--- config.mk ---
export PLATFORM = ihp-sg13g2
export DESIGN_NAME = femto_bus_arbiter
export DESIGN_NICKNAME = d
export VERILOG_FILES = /design/src/rtl/femto_bus_arbiter.sv
export SDC_FILE = /design/constraint.sdc
export NUM_CORES = 1
export LEC_CHECK = 0
export ABC_AREA = 1
export BUFFER_PORTS_ARGS = -buffer_cell sg13g2_buf_1
export CAP_MARGIN = 20
export CORE_MARGIN = 24
export CORE_UTILIZATION = 40
export CTS_BUF_LIST = sg13g2_buf_8
export DETAILED_ROUTE_END_ITERATION = 10
export PLACE_DENSITY = 0.72
export SYNTH_ARGS = -nofsm -noshare
export SYNTH_HDL_FRONTEND = slang
export SYNTH_SLANG_ARGS = --single-unit
--- constraint.sdc ---
create_clock -name clk -period 1 [get_ports clk]
set_input_delay 0.05 -clock clk [delete_from_list [all_inputs] [get_ports clk]]
set_output_delay 0.05 -clock clk [all_outputs]
set_load 0.02 [all_outputs]
--- src/rtl/femto_bus_arbiter.sv ---
// Two-master arbiter sharing one bus between instruction fetch and data access.
// Ties alternate between the masters; an ifetch jump discards the in-flight fetch result.
module femto_bus_arbiter #(
    parameter int ADDR_WIDTH  = 28,
    parameter int IADDR_WIDTH = 23
) (
    input  logic                   clk,
    input  logic                   rst,
    input  logic                   ifetch_req,
    input  logic [IADDR_WIDTH:1]   ifetch_addr,
    input  logic                   ifetch_jump,
    output logic                   ifetch_ready,
    output logic [31:0]            ifetch_data,
    input  logic [1:0]             data_read_n,
    input  logic [1:0]             data_write_n,
    input  logic [ADDR_WIDTH-1:0]  data_addr,
    input  logic [31:0]            data_wdata,
    output logic                   data_ready,
    output logic [31:0]            data_rdata,
    output logic [ADDR_WIDTH-1:0]  bus_addr,
    output logic [31:0]            bus_wdata,
    output logic [1:0]             bus_read_n,
    output logic [1:0]             bus_write_n,
    input  logic [31:0]            bus_rdata,
    input  logic                   bus_ready
);

    typedef enum logic [3:0] {
        IDLE  = 4'b0001,
        INSTR = 4'b0010,
        DATA  = 4'b0100,
        DRAIN = 4'b1000
    } state_t;

    localparam logic GRANT_INSTR = 1'b0;
    localparam logic GRANT_DATA  = 1'b1;
    localparam logic [1:0] SIZE_NONE = 2'b11;
    localparam logic [1:0] SIZE_WORD = 2'b10;

    state_t                  state_reg, state_next;
    logic                    last_grant_reg, last_grant_next;
    logic                    pend_valid_reg, pend_valid_next;
    logic [IADDR_WIDTH:1]    pend_addr_reg, pend_addr_next;
    logic [ADDR_WIDTH-1:0]   bus_addr_reg, bus_addr_next;
    logic [31:0]             bus_wdata_reg, bus_wdata_next;
    logic [1:0]              bus_read_n_reg, bus_read_n_next;
    logic [1:0]              bus_write_n_reg, bus_write_n_next;

    logic                    data_pending;
    logic                    instr_pending;
    logic                    grant_data;
    logic                    ifetch_done;
    logic                    data_done;
    logic [IADDR_WIDTH:1]    fetch_addr_sel;
    logic [ADDR_WIDTH-1:0]   fetch_bus_addr;

    assign data_pending  = (data_read_n != SIZE_NONE) || (data_write_n != SIZE_NONE);
    assign instr_pending = ifetch_req || pend_valid_reg || ifetch_jump;
    // A jump presented this cycle outranks a previously captured jump target.
    assign fetch_addr_sel = ifetch_jump    ? ifetch_addr :
                            pend_valid_reg ? pend_addr_reg : ifetch_addr;

    // Halfword fetch address placed at bits [IADDR_WIDTH:1], zero elsewhere.
    generate
        for (genvar gi = 0; gi < ADDR_WIDTH; gi++) begin : g_fetch_addr
            if (gi >= 1 && gi <= IADDR_WIDTH) begin : g_bit
                assign fetch_bus_addr[gi] = fetch_addr_sel[gi];
            end else begin : g_zero
                assign fetch_bus_addr[gi] = 1'b0;
            end
        end
    endgenerate

    always_comb begin
        state_next       = state_reg;
        last_grant_next  = last_grant_reg;
        pend_valid_next  = pend_valid_reg;
        pend_addr_next   = pend_addr_reg;
        bus_addr_next    = bus_addr_reg;
        bus_wdata_next   = bus_wdata_reg;
        bus_read_n_next  = bus_read_n_reg;
        bus_write_n_next = bus_write_n_reg;
        ifetch_done      = 1'b0;
        data_done        = 1'b0;
        grant_data       = 1'b0;

        // Any jump seen outside a fresh instruction grant is parked for later.
        if (ifetch_jump) begin
            pend_valid_next = 1'b1;
            pend_addr_next  = ifetch_addr;
        end

        case (state_reg)
            IDLE: begin
                grant_data = data_pending && (!instr_pending || last_grant_reg == GRANT_INSTR);
                if (grant_data) begin
                    state_next       = DATA;
                    bus_addr_next    = data_addr;
                    bus_wdata_next   = data_wdata;
                    bus_read_n_next  = data_read_n;
                    bus_write_n_next = data_write_n;
                end else if (instr_pending) begin
                    state_next       = INSTR;
                    bus_addr_next    = fetch_bus_addr;
                    bus_read_n_next  = SIZE_WORD;
                    bus_write_n_next = SIZE_NONE;
                    pend_valid_next  = 1'b0;
                end
            end
            INSTR: begin
                if (bus_ready) begin
                    ifetch_done      = !ifetch_jump;
                    last_grant_next  = GRANT_INSTR;
                    state_next       = IDLE;
                    bus_read_n_next  = SIZE_NONE;
                    bus_write_n_next = SIZE_NONE;
                end else if (ifetch_jump) begin
                    state_next = DRAIN;
                end
            end
            DATA: begin
                if (bus_ready) begin
                    data_done        = 1'b1;
                    last_grant_next  = GRANT_DATA;
                    state_next       = IDLE;
                    bus_read_n_next  = SIZE_NONE;
                    bus_write_n_next = SIZE_NONE;
                end
            end
            DRAIN: begin
                if (bus_ready) begin
                    last_grant_next  = GRANT_INSTR;
                    state_next       = IDLE;
                    bus_read_n_next  = SIZE_NONE;
                    bus_write_n_next = SIZE_NONE;
                end
            end
            default: begin
                state_next       = IDLE;
                bus_read_n_next  = SIZE_NONE;
                bus_write_n_next = SIZE_NONE;
            end
        endcase
    end

    always_ff @(posedge clk) begin
        if (rst) begin
            state_reg       <= IDLE;
            last_grant_reg  <= GRANT_INSTR;
            pend_valid_reg  <= 1'b0;
            pend_addr_reg   <= '0;
            bus_addr_reg    <= '0;
            bus_wdata_reg   <= '0;
            bus_read_n_reg  <= SIZE_NONE;
            bus_write_n_reg <= SIZE_NONE;
        end else begin
            state_reg       <= state_next;
            last_grant_reg  <= last_grant_next;
            pend_valid_reg  <= pend_valid_next;
            pend_addr_reg   <= pend_addr_next;
            bus_addr_reg    <= bus_addr_next;
            bus_wdata_reg   <= bus_wdata_next;
            bus_read_n_reg  <= bus_read_n_next;
            bus_write_n_reg <= bus_write_n_next;
        end
    end

    // A completion coinciding with reset is abandoned, not reported.
    assign ifetch_ready = ifetch_done && !rst;
    assign data_ready   = data_done && !rst;

    generate
        for (genvar gi = 0; gi < 32; gi++) begin : g_rdata
            assign ifetch_data[gi] = ifetch_ready & bus_rdata[gi];
            assign data_rdata[gi]  = data_ready & bus_rdata[gi];
        end
    endgenerate

    assign bus_addr    = bus_addr_reg;
    assign bus_wdata   = bus_wdata_reg;
    assign bus_read_n  = bus_read_n_reg;
    assign bus_write_n = bus_write_n_reg;

endmodule

--- ihp-sg13g2_excerpts/config.mk ---
# From ihp-sg13g2/config.mk (excerpt)
# A value set with ?= is a default, which the design's own settings replace.
export DONT_USE_CELLS += \
sg13g2_lgcp_1 \
sg13g2_sighold \
sg13g2_slgcp_1 \
sg13g2_dfrbp_2
export MIN_ROUTING_LAYER    ?= Metal2
export MAX_ROUTING_LAYER    ?= Metal5
--- ihp-sg13g2_excerpts/tech.lef ---
# From ihp-sg13g2/lef/sg13g2_tech.lef (excerpt)
LAYER Metal2
  TYPE ROUTING ;
  DIRECTION VERTICAL ;
  PITCH 0.48 ;
  WIDTH 0.20 ;
END Metal2
LAYER Metal3
  TYPE ROUTING ;
  DIRECTION HORIZONTAL ;
  PITCH 0.42 ;
  WIDTH 0.20 ;
END Metal3
LAYER Metal4
  TYPE ROUTING ;
  DIRECTION VERTICAL ;
  PITCH 0.48 ;
  WIDTH 0.20 ;
END Metal4
LAYER Metal5
  TYPE ROUTING ;
  DIRECTION HORIZONTAL ;
  PITCH 0.42 ;
  WIDTH 0.20 ;
END Metal5
# From ihp-sg13g2/lef/sg13g2_stdcell.lef (excerpt)
SITE CoreSite
  CLASS CORE ;
  SIZE 0.48 BY 3.78 ;
END CoreSite
--- ihp-sg13g2_excerpts/setRC.tcl ---
# From ihp-sg13g2/setRC.tcl (excerpt)
# kohm/um and pF/um, for estimates until the routed wires are extracted.
set_layer_rc -layer Metal2 -resistance 2.53519E-03 -capacitance 1.69121E-04
set_layer_rc -layer Metal3 -resistance 1.54329E-03 -capacitance 1.82832E-04
set_layer_rc -layer Metal4 -resistance 6.31424E-04 -capacitance 1.66454E-04
set_layer_rc -layer Metal5 -resistance 6.84051E-04 -capacitance 8.57431E-05
set_wire_rc -signal -resistance 2.07259E-03 -capacitance 1.73072E-04
set_wire_rc -clock -resistance 2.48603E-03 -capacitance 1.44812E-04
--- ihp-sg13g2_excerpts/cells.lib ---
/* Excerpt of the cell library that the flow read, with its values unchanged. It holds, for a
   selection of cell families, the type with the most total area after synthesis of run 1. It also
   covers part of the worst setup path after synthesis of run 1. Some of that path's arcs have their
   delay table, with only the index points near the path's slews and loads. Other cells, attributes
   and tables are omitted. */
/* ihp-sg13g2/lib/sg13g2_stdcell_typ_1p20V_25C.lib */
library (sg13g2_stdcell_typ_1p20V_25C) {
  delay_model : table_lookup;
  capacitive_load_unit (1,pf);
  leakage_power_unit : "1pW";
  time_unit : "1ns";
  voltage_unit : "1V";
  nom_temperature : 25;
  nom_voltage : 1.2;
  operating_conditions (sg13g2_stdcell_typ_1p20V_25C) {
    process : 1;
    temperature : 25;
    voltage : 1.2;
  }
  lu_table_template (TIMING_DELAY_7x7ds1) {
    variable_1 : input_net_transition;
    variable_2 : total_output_net_capacitance;
  }
  cell (sg13g2_a21oi_1) {
    area : 9.072;
    cell_leakage_power : 114.477;
    pin (Y) {
      direction : "output";
      function : "!((A1*A2)+B1)";
    }
    pin (A1) {
      direction : "input";
      capacitance : 0.00301392;
      rise_capacitance : 0.00298592;
      fall_capacitance : 0.00304192;
    }
    pin (A2) {
      direction : "input";
      capacitance : 0.00304949;
      rise_capacitance : 0.00309582;
      fall_capacitance : 0.00300316;
    }
    pin (B1) {
      direction : "input";
      capacitance : 0.00287829;
      rise_capacitance : 0.0029488;
      fall_capacitance : 0.00280779;
    }
  }
  cell (sg13g2_buf_2) {
    area : 9.072;
    pin (X) {
      direction : "output";
      function : "A";
      timing () {
        related_pin : "A";
        timing_sense : positive_unate;
        timing_type : combinational;
        cell_fall (TIMING_DELAY_7x7ds1) {
          index_1 ("0.0186, 0.0966");
          index_2 ("0.001, 0.0468");
          values ( \
            "0.0610477, 0.122568", \
            "0.0973287, 0.160149" \
          );
        }
      }
    }
    pin (A) {
      direction : "input";
      capacitance : 0.00261926;
      rise_capacitance : 0.002663;
      fall_capacitance : 0.00257552;
    }
  }
  cell (sg13g2_dfrbpq_1) {
    area : 48.9888;
    cell_leakage_power : 510.516;
    pin (Q) {
      direction : "output";
      function : "IQ";
      timing () {
        related_pin : "CLK";
        timing_sense : non_unate;
        timing_type : rising_edge;
        cell_rise (TIMING_DELAY_7x7ds1) {
          index_1 ("0.0186, 0.0966");
          index_2 ("0.001, 0.0234");
          values ( \
            "0.156312, 0.221556", \
            "0.193883, 0.259702" \
          );
        }
      }
    }
    pin (CLK) {
      direction : "input";
      capacitance : 0.00276968;
      rise_capacitance : 0.00296935;
      fall_capacitance : 0.00253673;
    }
    pin (D) {
      direction : "input";
      capacitance : 0.00141962;
      rise_capacitance : 0.00140953;
      fall_capacitance : 0.00142972;
    }
    pin (RESET_B) {
      direction : "input";
      capacitance : 0.00508666;
      rise_capacitance : 0.00509659;
      fall_capacitance : 0.00507838;
    }
    ff (IQ,IQN) {
      clear : "RESET_B'";
      clocked_on : "CLK";
      next_state : "D";
    }
  }
  cell (sg13g2_inv_1) {
    area : 5.4432;
    pin (Y) {
      direction : "output";
      function : "!(A)";
      timing () {
        related_pin : "A";
        timing_sense : negative_unate;
        timing_type : combinational;
        cell_fall (TIMING_DELAY_7x7ds1) {
          index_1 ("0.0186, 0.0966, 0.174, 0.3294");
          index_2 ("0.001, 0.0234");
          values ( \
            "0.0198838, 0.0721482", \
            "0.0396842, 0.11785", \
            "0.0504068, 0.151895", \
            "0.0639681, 0.20284" \
          );
        }
      }
    }
    pin (A) {
      direction : "input";
      capacitance : 0.00286745;
      rise_capacitance : 0.0029192;
      fall_capacitance : 0.00281571;
    }
  }
  cell (sg13g2_nand3_1) {
    area : 9.072;
    pin (Y) {
      direction : "output";
      function : "!(A*B*C)";
      timing () {
        related_pin : "A";
        timing_sense : negative_unate;
        timing_type : combinational;
        cell_fall (TIMING_DELAY_7x7ds1) {
          index_1 ("0.0186, 0.0966, 0.174");
          index_2 ("0.001, 0.0234");
          values ( \
            "0.0439296, 0.180243", \
            "0.0694206, 0.217081", \
            "0.0856332, 0.252329" \
          );
        }
      }
    }
    pin (A) {
      direction : "input";
      capacitance : 0.00287977;
      rise_capacitance : 0.00291574;
      fall_capacitance : 0.0028438;
    }
    pin (B) {
      direction : "input";
      capacitance : 0.00300949;
      rise_capacitance : 0.00311491;
      fall_capacitance : 0.00290407;
    }
    pin (C) {
      direction : "input";
      capacitance : 0.00297917;
      rise_capacitance : 0.00310025;
      fall_capacitance : 0.00285809;
    }
  }
  cell (sg13g2_o21ai_1) {
    area : 9.072;
    cell_leakage_power : 126.64;
    pin (Y) {
      direction : "output";
      function : "!((A1+A2)*B1)";
    }
    pin (A1) {
      direction : "input";
      capacitance : 0.00337155;
      rise_capacitance : 0.00346418;
      fall_capacitance : 0.00327892;
    }
    pin (A2) {
      direction : "input";
      capacitance : 0.0033406;
      rise_capacitance : 0.00352754;
      fall_capacitance : 0.00315366;
    }
    pin (B1) {
      direction : "input";
      capacitance : 0.00320963;
      rise_capacitance : 0.00329962;
      fall_capacitance : 0.00311964;
    }
  }
}
**Yosys cells after proc, flatten, opt, wreduce, memory -nomap -nowiden**

Cells that the tools add are included.

- Register bits: 93
- Input bits: 124
- Word-level logic and storage cells: 133

- Equal/unequal tests: 12
- Bitwise operators: 65
- Reduce and logical (&&, ||, !) cells: 20
- Muxes and demuxes: 28

Operator list:

| kind | number |
|---|---|
| $and A1 B1 Y1 | 64 |
| $mux W28 | 2 |
| $mux W23 | 2 |
| $mux W4 | 5 |
| $pmux W4 S3 | 1 |
| $mux W1 | 10 |
| $mux W2 | 5 |
| $pmux W2 S2 | 2 |
| $ne A2 B1 Y1 const B | 3 |
| $ne A2 B2 Y1 const B | 3 |
| $ne A3 B3 Y1 const B | 2 |
| $reduce_and A2 Y1 | 3 |
| $reduce_and A3 Y1 | 2 |
| $eq A4 B1 Y1 const B | 1 |
| $eq A4 B2 Y1 const B | 1 |
| $eq A4 B3 Y1 const B | 1 |
| $eq A4 B4 Y1 const B | 1 |
| $logic_or A1 B1 Y1 | 4 |
| $reduce_bool A2 Y1 | 2 |
| $reduce_or A2 Y1 | 2 |
| $logic_and A1 B1 Y1 | 3 |
| $logic_not A1 Y1 | 3 |
| $reduce_or A3 Y1 | 1 |
| $pmux W1 S2 | 1 |
| $not A1 Y1 | 1 |

**Logic depth before layout (Yosys ltp)**

Gate-level depths: netlist of run 1.

- Depth after elaboration: 7
- Depth in mapped cells: 10
- Mapped depth without buffers: 10

**Worst setup path before layout of run 1**

No wires, ideal clock.

- Path type: register to output
- Start point: register state_reg[1]
- End point: output ifetch_data[0]
- Data required time: 0.950 ns
- Data arrival time: 0.964 ns
- Setup slack: -0.014 ns
- Stages on the path, launching flop included: 8
- Path buffers: 1
- Path through: dfrbpq_1 -> inv_1 -> nor2_1 -> nand3_1 -> nor2_1 -> inv_1 -> buf_2 -> nor2_1

- Word-level cells in the longest chain between the ends: 4

Ends and longest elaborated chain:

| what | RTL line | RTL |
|---|---|---|
| from (decl) | 40 | `state_t state_reg, state_next;` |
| from (signal assigned) | 157 | `state_reg <= state_next;` |
| $eq A4 B2 Y1 | 93 | `case (state_reg)` |
| $mux W1 | 93 |  |
| $logic_and A1 B1 Y1 | 169 | `assign ifetch_ready = ifetch_done && !rst;` |
| net ifetch_ready | 12 | `output logic ifetch_ready,` |
| $and A1 B1 Y1 | 174 | `assign ifetch_data[gi] = ifetch_ready & bus_rdata[gi];` |
| to (decl) | 13 | `output logic [31:0] ifetch_data,` |

The timed path passes the listed nets, and every way through them passes these cells.

**Worst setup path after layout of run 1**

- Start point: register state_reg[1]
- End point: output data_rdata[14]

- Word-level cells in the longest chain between the ends: 4

Ends and longest elaborated chain:

| what | RTL line | RTL |
|---|---|---|
| $eq A4 B3 Y1 | 93 |  |
| $mux W1 | 93 |  |
| $logic_and A1 B1 Y1 | 170 | `assign data_ready = data_done && !rst;` |
| $and A1 B1 Y1 | 175 | `assign data_rdata[gi] = data_ready & bus_rdata[gi];` |
| to (decl) | 19 | `output logic [31:0] data_rdata,` |

Every way passes these cells.

**Cells and area after synthesis of run 1, for the excerpt's cell types**

Instances and area:

| library cell | number | area of all instances (um^2) |
|---|---|---|
| dfrbpq_1 | 93 | 4556.0 |
| o21ai_1 | 101 | 916.3 |
| a21oi_1 | 81 | 734.8 |
| inv_1 | 98 | 533.4 |
| buf_2 | 14 | 127.0 |
| nand3_1 | 8 | 72.6 |
| other types (16) | 236 | 2209.9 |
| all cells | 631 | 9150.0 |

**Cell delays on the worst setup path before layout of run 1**

No wires, ideal clock.

- Path type: register to output
- Clock arrival at the launching flip-flop: 0.0000 ns

Arcs:

| library cell | pins | transitions | input transition (ns) | load (pF) | cell delay (ns) |
|---|---|---|---|---|---|
| dfrbpq_1 | CLK -> Q | rise -> rise | 0.0000 | 0.0059 | 0.1616 |
| inv_1 | A -> Y | rise -> fall | 0.0360 | 0.0086 | 0.0439 |
| nor2_1 | B -> Y | fall -> rise | 0.0354 | 0.0058 | 0.0696 |
| nand3_1 | A -> Y | rise -> fall | 0.0692 | 0.0057 | 0.0906 |
| nor2_1 | B -> Y | fall -> rise | 0.0789 | 0.0229 | 0.1921 |
| inv_1 | A -> Y | rise -> fall | 0.2053 | 0.0134 | 0.1136 |
| buf_2 | A -> X | fall -> fall | 0.0819 | 0.0284 | 0.1280 |
| nor2_1 | B -> Y | fall -> rise | 0.0567 | 0.0200 | 0.1641 |

- Data arrival time: 0.9636 ns
- Data required time: 0.9500 ns
- Setup slack: -0.0136 ns

==> run metrics, run 1 <==
die width=199.2 um; clk sinks=93; Critical Path Start=state_reg[1]$_SDFFE_PP0P_; I/O pin count=254; Max Slew Vio Count=0; share of Yosys cell area claimed by the top area cell type=0.4979; clk buf depth=2; root buffer cell=buf_8; outcome=finished with violations; max-fanout violation count=1; Worst Skew=7.009 ps; # setup viols final=130; largest net degree at the start of global routing=17; final period utilization=1.271; flop-to-flop setup slack=-170 ps; Main synth FF type=dfrbpq_1; area of the multi-input gates=3752 um^2; Tapcells=0; placer's final routability congestion estimate=0.6554; Final #Nets=1,268; final setup margin=-271.4 ps; R2R depth=13; Clock transition at path regs=30 ps; synth warn=1; synth unique cells=22; placed cells=1,032; Post-DP HPWL=20,710 um; design area=15,580 um^2; CP Capture Type=output pin; Via Count=5,877; register area=4561 um^2; kind of critical path=flop to output pin; critical-path cell list=buf_2 -> nor2_2 -> nand3_1 -> nor2_2 -> inv_4 -> buf_4 -> nor2_1 -> buf_2; mapped cell area=9150 um^2; top area cells in the synthesized netlist=dfrbpq_1 50%, o21ai_1 10%, a21oi_1 8.0%, nand2_1 6.7%, inv_1 5.8%; Max-Cap Viols=0; Fmax=0.7866 GHz; Die H=199.2 um; Avg WL per Cell=27.05 um; Critical R2R Capture=state_reg[3]$_SDFFE_PP0P_; P_leak=582.2 nW; data required time at the worst endpoint=950 ps; Tmin final=1271 ps; Post-Route Setup TNS=-18,020 ps; grt ovf=0; die footprint=39,700 um^2; Placed Area=12,080 um^2; most instantiated cells after synthesis=101 x o21ai_1, 98 x inv_1, 93 x dfrbpq_1, 85 x nand2_1, 81 x a21oi_1; sequential share of the synthesized area=0.4979; Iteration-0 DRC Markers=269; Clk Latency, worst-skew pair=230 ps; Synth Instances=631; Max IR drop VDD=23.45 mV; r2r startpoint=state_reg[2]$_SDFFE_PP0P_; Largest register FFs=32; FP Rows=39; Port Buffers=253; # fillers=986; failing checks=max-fanout violations, negative setup slack; min-delay worst type=input port to flop; relative slew slack=0.8966; Post-Syn Area per Cell=14.50 um^2; CP endpoint=data_rdata[14]; CP Launch Type=flop; drt first pass iters=4; GRT Total Usage=0.09695; Post-Route WL=30,970 um; CTS buffer count=17; top-count cell post-synth=o21ai_1; global-route wire length before repair=42,720 um; Crit path arrival time=1220 ps; initial antenna violation count=0; core area=22,290 um^2; RSZ-0062 raised after global routing=yes; Yosys top cell by area=dfrbpq_1; Slowest-stage cell, CP=dfrbpq_2; Vias/cell=5.133; ANT nets after route=0; CP max FO=8; diode count=0; Max H-tree Level=4; fin cells=1,145; remaining routing DRC violations=0; final hold vios=0; synth-to-layout area growth=70.24%; worst hold slack=15.16 ps; synthesized flop and latch total=93; CTS tree=built; fraction of layout cells with a size suffix above 1=0.2349; Slew @ Worst Pin=259.2 ps; CP max stage delay=190 ps; Initial Utilization=0.4105; vias in the first global route=5,854; Power Density=827.8 nW/um^2
==> through the flow <==
stage / util / total power, W / worst slack [ps]
after detailed placement: 0.5421 / 0.009175 / -174.8
after global placement: 0.5418 / 0.009120 / -114.5
after floorplan: - / 0.008171 / 5.606
after global routing: 0.6988 / 0.01344 / -332.1
final: 0.6988 / 0.01289 / -271.4
after CTS: 0.6646 / 0.01254 / -222.5
==> report_power, final <==
| group | switching [W] | internal (W) | total [W] |
|---|---|---|---|
| clock | 0.000936 | 0.00125 | 0.00218 |
| sequential | 0.000250 | 0.00599 | 0.00624 |
| combinational | 0.00215 | 0.00232 | 0.00447 |
| total | 0.00334 | 0.00955 | 0.0129 |
==> worst min path at each step <==
stage / end / from / cells past startpoint / slack, ps
after floorplan: bus_wdata[27]$_SDFFE_PP0P_ / data_wdata[27] / 2 / 150
after global placement: bus_wdata[5]$_SDFFE_PP0P_ / data_wdata[5] / 3 / 210
after detailed placement: bus_wdata[4]$_SDFFE_PP0P_ / data_wdata[4] / 3 / 210
after CTS: bus_addr[9]$_SDFFE_PP0P_ / data_addr[9] / 3 / 2
after global routing: bus_addr[21]$_SDFFE_PP0P_ / data_addr[21] / 3 / 10
final: bus_addr[21]$_SDFFE_PP0P_ / data_addr[21] / 3 / 20
==> timing repair <==
| action | CTS | global route |
|---|---|---|
| gates resized for setup | 185 | 85 |
| endpoints found under the hold margin | 58 | 1 |
| endpoints found under the setup margin | 124 | 135 |
| hold buffers | 58 | 1 |
| pin swaps | 19 | 18 |
| setup buffers | 32 | 10 |
==> cells by family (layout without fill, tap and decap cells) <==
family | after synthesis | after routing | share of synthesized area
compound gates | 213 | 213 | 0.2296
simple gates | 179 | 179 | 0.1487
flops | 93 | 93 | 0.4979
buf+inv | 145 | 567 | 0.1229
other cells | 1 | 93 | 0.0007932
==> critical path, delay by kind of cell, from the launching register on <==
family,cells,cell delay (ps)
and+or+nand+nor,4,400
buffers and inverters,4,410
DFF,1,190
==> area by class of cell <==
cell class	instances	share of cell area
Timing Repair Buffer	445	0.3573
Sequential cell	93	0.2928
Multi-Input combinational cell	392	0.2409
Tie cell	93	0.04333
Inverter	102	0.03891
Clock buffer	17	0.02574
Clock inverter	3	0.001048
==> metal layers <==
layer	up-vias	GRT usage	wire length, um
Metal3	179	0.1512	13720
Metal1	3013	-	-
Metal5	-	0	0
Metal4	0	0.003718	1221
Metal2	2685	0.2431	16030
==> placed cells by master (no fill, tap or decap), drive strengths merged <==
cell         synthesis  routed
inv                102     105
nand2b               4       4
nand2               89      89
dfrbpq              93      93
nor2                75      75
tiehi                1      93
nor3                 2       2
buf                 43     403
dlygate4sd3          0      59
a21oi              112     112
nand3                8       8
and3                 1       1
o21ai              101     101
Note: power is estimated with default switching activity, not from simulation.
==> run 2, diff against run 1 <==
Settings changed: SETUP_SLACK_MARGIN set to 0.5.
==> run metrics, run 2 (synthesized netlist as in run 1, its figures left out) <==
remaining routing DRC violations=0 (unchanged); commonest non-fill, non-tap cell in the layout=buf_1; outcome=finished with violations; CP Launch Type=flop; Crit path arrival time=1330 ps (+110 ps); min-delay worst type=input port to flop; vias in the first global route=6,259 (+6.9%); Post-Route WL=37,260 um (+20%); final hold vios=0 (unchanged); largest net degree at the start of global routing=17 (unchanged); CP Capture Type=flop; Fmax=0.8100 GHz (+3.0%); Max H-tree Level=4 (unchanged); Largest register FFs=32 (unchanged); Tmin final=1235 ps (-36.80 ps); Power Density=839.1 nW/um^2 (+1.4%); Metal4 WL=2015 um (+65%); Max Slew Vio Count=0 (unchanged); FP Rows=39 (unchanged); grt ovf=0 (unchanged); Place WS=-142.3 ps (+32.51 ps); root buffer cell=buf_8; clk buf depth=2 (unchanged); core area=22,290 um^2 (unchanged); CTS buffer count=17 (unchanged); Metal3 WL post-DR=15,340 um (+12%); fraction of layout cells with a size suffix above 1=0.3741 (+0.1391); final setup margin=-234.6 ps (+36.80 ps); die footprint=39,700 um^2 (unchanged); failing checks=max-fanout violations, negative setup slack; ANT nets after route=0 (unchanged); Final #Nets=1,322 (+4.3%); global-route wire length before repair=48,870 um (+14%); Iteration-0 DRC Markers=419 (+56%); relative slew slack=0.8891 (-0.007461); Avg WL per Cell=30.77 um (+14%); Via Count=6,524 (+11%); # fillers=740 (-25%); data required time at the worst endpoint=1090 ps (+140 ps); Tapcells=0 (unchanged); Vias/cell=5.387 (+5.0%); placer's final routability congestion estimate=0.6606 (+0.79%); clk sinks=93 (unchanged); Die H=199.2 um (unchanged); synth-to-layout area growth=97.76%; Clock transition at path regs=40 ps (about the same); GRT Total Usage=0.1132 (+0.01620); die width=199.2 um (unchanged); RSZ-0062 raised after global routing=yes; Routed Metal2 length=19,860 um (+24%); P_leak=519.8 nW (-11%); CTS hold repair buffers=59 (+1.7%); CTS tree=built; final period utilization=1.235 (-0.03680); Initial Utilization=0.4105 (unchanged); worst hold slack=14.78 ps (-0.3779 ps); kind of critical path=flop to flop; initial antenna violation count=0 (unchanged); Slew @ Worst Pin=278.0 ps (+18.71 ps); diode count=0 (unchanged); drt first pass iters=5 (+1); Port Buffers=253 (unchanged); Worst Skew=7.086 ps (+0.07639 ps); Max IR drop VDD=11.72 mV (-50%); Post-DP HPWL=21,340 um (+3.0%); # setup viols final=135 (+3.8%); Clk Latency, worst-skew pair=240 ps (about the same); CP max FO=8 (unchanged); Max-Cap Viols=0 (unchanged); max-fanout violation count=1 (unchanged); I/O pin count=254 (unchanged); most frequent cells in the layout=223 x buf_1, 170 x buf_8, 106 x inv_1; Post-Route Setup TNS=-22,630 ps (-4615 ps)
-- run 2: worst max-delay path, stage by stage (launching register included) --
cell and delay, ps:
dfrbpq_2 190, nor2_2 60, buf_1 70, nand3_1 160, nor2_2 130, buf_8 130
buf_8 80, buf_16 70, o21ai_1 60, a21oi_1 140
-- run 2: power breakdown --
part,switching (W),internal (W),total (W)
Combinational,0.00256,0.00376,0.00631
Clock,0.00105,0.00129,0.00234
Sequential,0.000407,0.00612,0.00653
Total,0.00402,0.0112,0.0152
-- run 2: final timing paths --
check	startpoint	slack (ps)	cells past startpoint	end
max	state_reg[3]$_SDFFE_PP0P_	-230	9	bus_wdata[10]$_SDFFE_PP0P_
min reg2reg	pend_addr_reg[17]$_SDFFE_PP0P_	290	2	pend_addr_reg[17]$_SDFFE_PP0P_
min	data_addr[27]	10	3	bus_addr[27]$_SDFFE_PP0P_
max reg2reg	state_reg[3]$_SDFFE_PP0P_	-230	9	bus_wdata[10]$_SDFFE_PP0P_
-- run 2: repair_timing --
action | in CTS | in global routing
setup endpoints to repair | 222 | 215
pin swaps | 23 | 19
endpoints found under the hold margin | 59 | 1
resized for setup | 402 | 67
setup buffers | 60 | 32
-- run 2: area by class of cell --
type	instances	area, um^2	area share
repair buffers	499	7775	0.4297
flip-flops and latches	93	4678	0.2585
multi-input cells	392	3861	0.2134
tie cells	93	675.0	0.03730
inverters	102	624.2	0.03449
clock buffers	17	401.0	0.02216
clock inverters	15	81.65	0.004512
-- run 2: through the flow --
step	total power (W)	instances	cell area [um^2]	util
final	0.01518	1211	18100	0.8118
after global routing	0.01570	1211	18100	0.8118
after CTS	0.01429	1179	17070	0.7659
after detailed placement	0.009380	1028	12560	0.5633
after global placement	0.009325	1027	12550	0.5630
after floorplan	0.008403	723	10450	-
-- run 2: per-layer routing --
metal   up-vias  GRT usage  share of wire
Metal1     3140          -              -
Metal2     3100     0.2943           0.53
Metal3      278     0.1675           0.41
Metal4        6   0.005408          0.054
Metal5        -          0         0.0013
==> run 3, diff against run 2 <==
Settings changed: SETUP_SLACK_MARGIN 0.5 to 0.05.
==> run metrics, run 3 (synthesized netlist as in run 1, its figures left out) <==
outcome=finished with violations; failing checks=max-fanout violations, negative setup slack; synth-to-layout area growth=67.98%; Avg WL per Cell=26.31 um (-14%); remaining routing DRC violations=0 (unchanged); final setup margin=-266.0 ps (-31.44 ps); Iteration-0 DRC Markers=326 (-22%); CP max FO=8 (unchanged); ANT nets after route=0 (unchanged); drt first pass iters=5 (unchanged); kind of critical path=flop to output pin; CP Launch Type=flop; Clock transition at path regs=30 ps (about the same); Clk Latency, worst-skew pair=230 ps (about the same); die footprint=39,700 um^2 (unchanged); root buffer cell=buf_8; Slew @ Worst Pin=239.3 ps (-38.70 ps); Via Count=5,769 (-12%); initial antenna violation count=0 (unchanged); vias in the first global route=5,757 (-8.0%); placer's final routability congestion estimate=0.6613 (+0.11%); RSZ-0062 raised after global routing=yes; Place WS=-125.1 ps (+17.21 ps); largest net degree at the start of global routing=17 (unchanged); Largest register FFs=32 (unchanged); CTS buffer count=17 (unchanged); commonest non-fill, non-tap cell in the layout=buf_1; Post-DP HPWL=20,760 um (-2.7%); Vias/cell=5.038 (-6.5%); Max-Cap Viols=0 (unchanged); data required time at the worst endpoint=950 ps (-140 ps); clk buf depth=2 (unchanged); final period utilization=1.266 (+0.03144); # setup viols final=133 (-1.5%); overall power=0.01287 W (-15%); core area=22,290 um^2 (unchanged); final hold vios=0 (unchanged); P_leak=587.7 nW (+13%); Final #Nets=1,268 (-4.1%); Fmax=0.7899 GHz (-2.5%); CP Capture Type=output pin; FP Rows=39 (unchanged); Tapcells=0 (unchanged); clk sinks=93 (unchanged); GRT Total Usage=0.09428 (-0.01887); Max IR drop VDD=16.86 mV (+44%); global-route wire length before repair=41,720 um (-15%); diode count=0 (unchanged); max-fanout violation count=1 (unchanged); CTS tree=built; Die H=199.2 um (unchanged); Power Density=837.3 nW/um^2 (-0.22%); most frequent cells in the layout=246 x buf_1, 101 x o21ai_1, 96 x inv_1; Tmin final=1266 ps (+31.44 ps); Crit path arrival time=1220 ps (-110 ps); I/O pin count=254 (unchanged); min-delay worst type=input port to flop; Max Slew Vio Count=0 (unchanged); grt ovf=0 (unchanged); die width=199.2 um (unchanged); Initial Utilization=0.4105 (unchanged); Worst Skew=6.622 ps (-0.4642 ps); relative slew slack=0.9046 (+0.01543); Max H-tree Level=4 (unchanged); Port Buffers=253 (unchanged); fraction of layout cells with a size suffix above 1=0.2454 (-0.1287); Post-Route WL=30,130 um (-19%)
[run 3: cell count changes in the layout (fill, tap and decap cells not counted), sizes merged]
cell / before / now
dlygate4sd3: 59 / 58
buf: 457 / 404
inv: 117 / 105
[run 3: timing repair]
action,4_1_cts,5_1_grt
hold endpoints to repair,57,1
hold buffers,57,1
setup endpoints to repair,134,136
pin swaps,17,13
resized for setup,176,81
setup buffers,28,11
[run 3: critical path: stages, from the launching register on]
cell and delay, ps:
dfrbpq_2 190, inv_2 40, buf_8 70, nor2_2 50, nand3_1 100, nor2_2 110, inv_4 80, buf_2 110
nor2_1 90, buf_2 140
[run 3: cell type report]
cell class / count / area, um^2
Sequential cell: 93 / 4561
Multi-Input combinational cell: 392 / 3743
Inverter: 102 / 609.6
Tie cell: 93 / 675.0
Timing Repair Buffer: 445 / 5363
Clock buffer: 17 / 401.0
Clock inverter: 3 / 16.33
Fill cell: 1012 / 6920
[run 3: report_power, final]
group          internal, W  switching, W  total (W)
Clock              0.00125      0.000945    0.00219
Combinational      0.00230       0.00214    0.00444
Sequential         0.00599      0.000246    0.00624
Total              0.00954       0.00333     0.0129
[run 3: through the flow]
step / instances / instance area [um^2] / utilization / setup TNS [ps] / hold slack (ps)
after global routing: 1145 / 15370 / 0.6895 / -32800 / 3.266
after floorplan: 723 / 9829 / - / 0 / 148.7
after CTS: 1137 / 14680 / 0.6588 / -17420 / 2.568
after global placement: 1035 / 12190 / 0.5470 / -3995 / 208.2
final: 1145 / 15370 / 0.6895 / -19490 / 17.67
after detailed placement: 1035 / 12190 / 0.5470 / -5677 / 211.5
[run 3: worst paths after layout]
path / start / endpoint / slack, ps / depth (start not counted)
worst min register to register: pend_addr_reg[15]$_SDFFE_PP0P_ / pend_addr_reg[15]$_SDFFE_PP0P_ / 300 / 2
worst min-delay path: data_addr[5] / bus_addr[5]$_SDFFE_PP0P_ / 20 / 3
worst max-delay path: state_reg[1]$_SDFFE_PP0P_ / ifetch_data[4] / -270 / 9
worst max register to register: state_reg[1]$_SDFFE_PP0P_ / bus_wdata[9]$_SDFFE_PP0P_ / -180 / 10
[run 3: metal layers]
layer   vias up  share of wire  global-route usage  wire length (um)
Metal1     3023              -                   -                 -
Metal2     2577           0.52              0.2321             15820
Metal3      169           0.45              0.1533             13510
Metal4        0          0.026                   0               795
Metal5        -              0                   0                 0
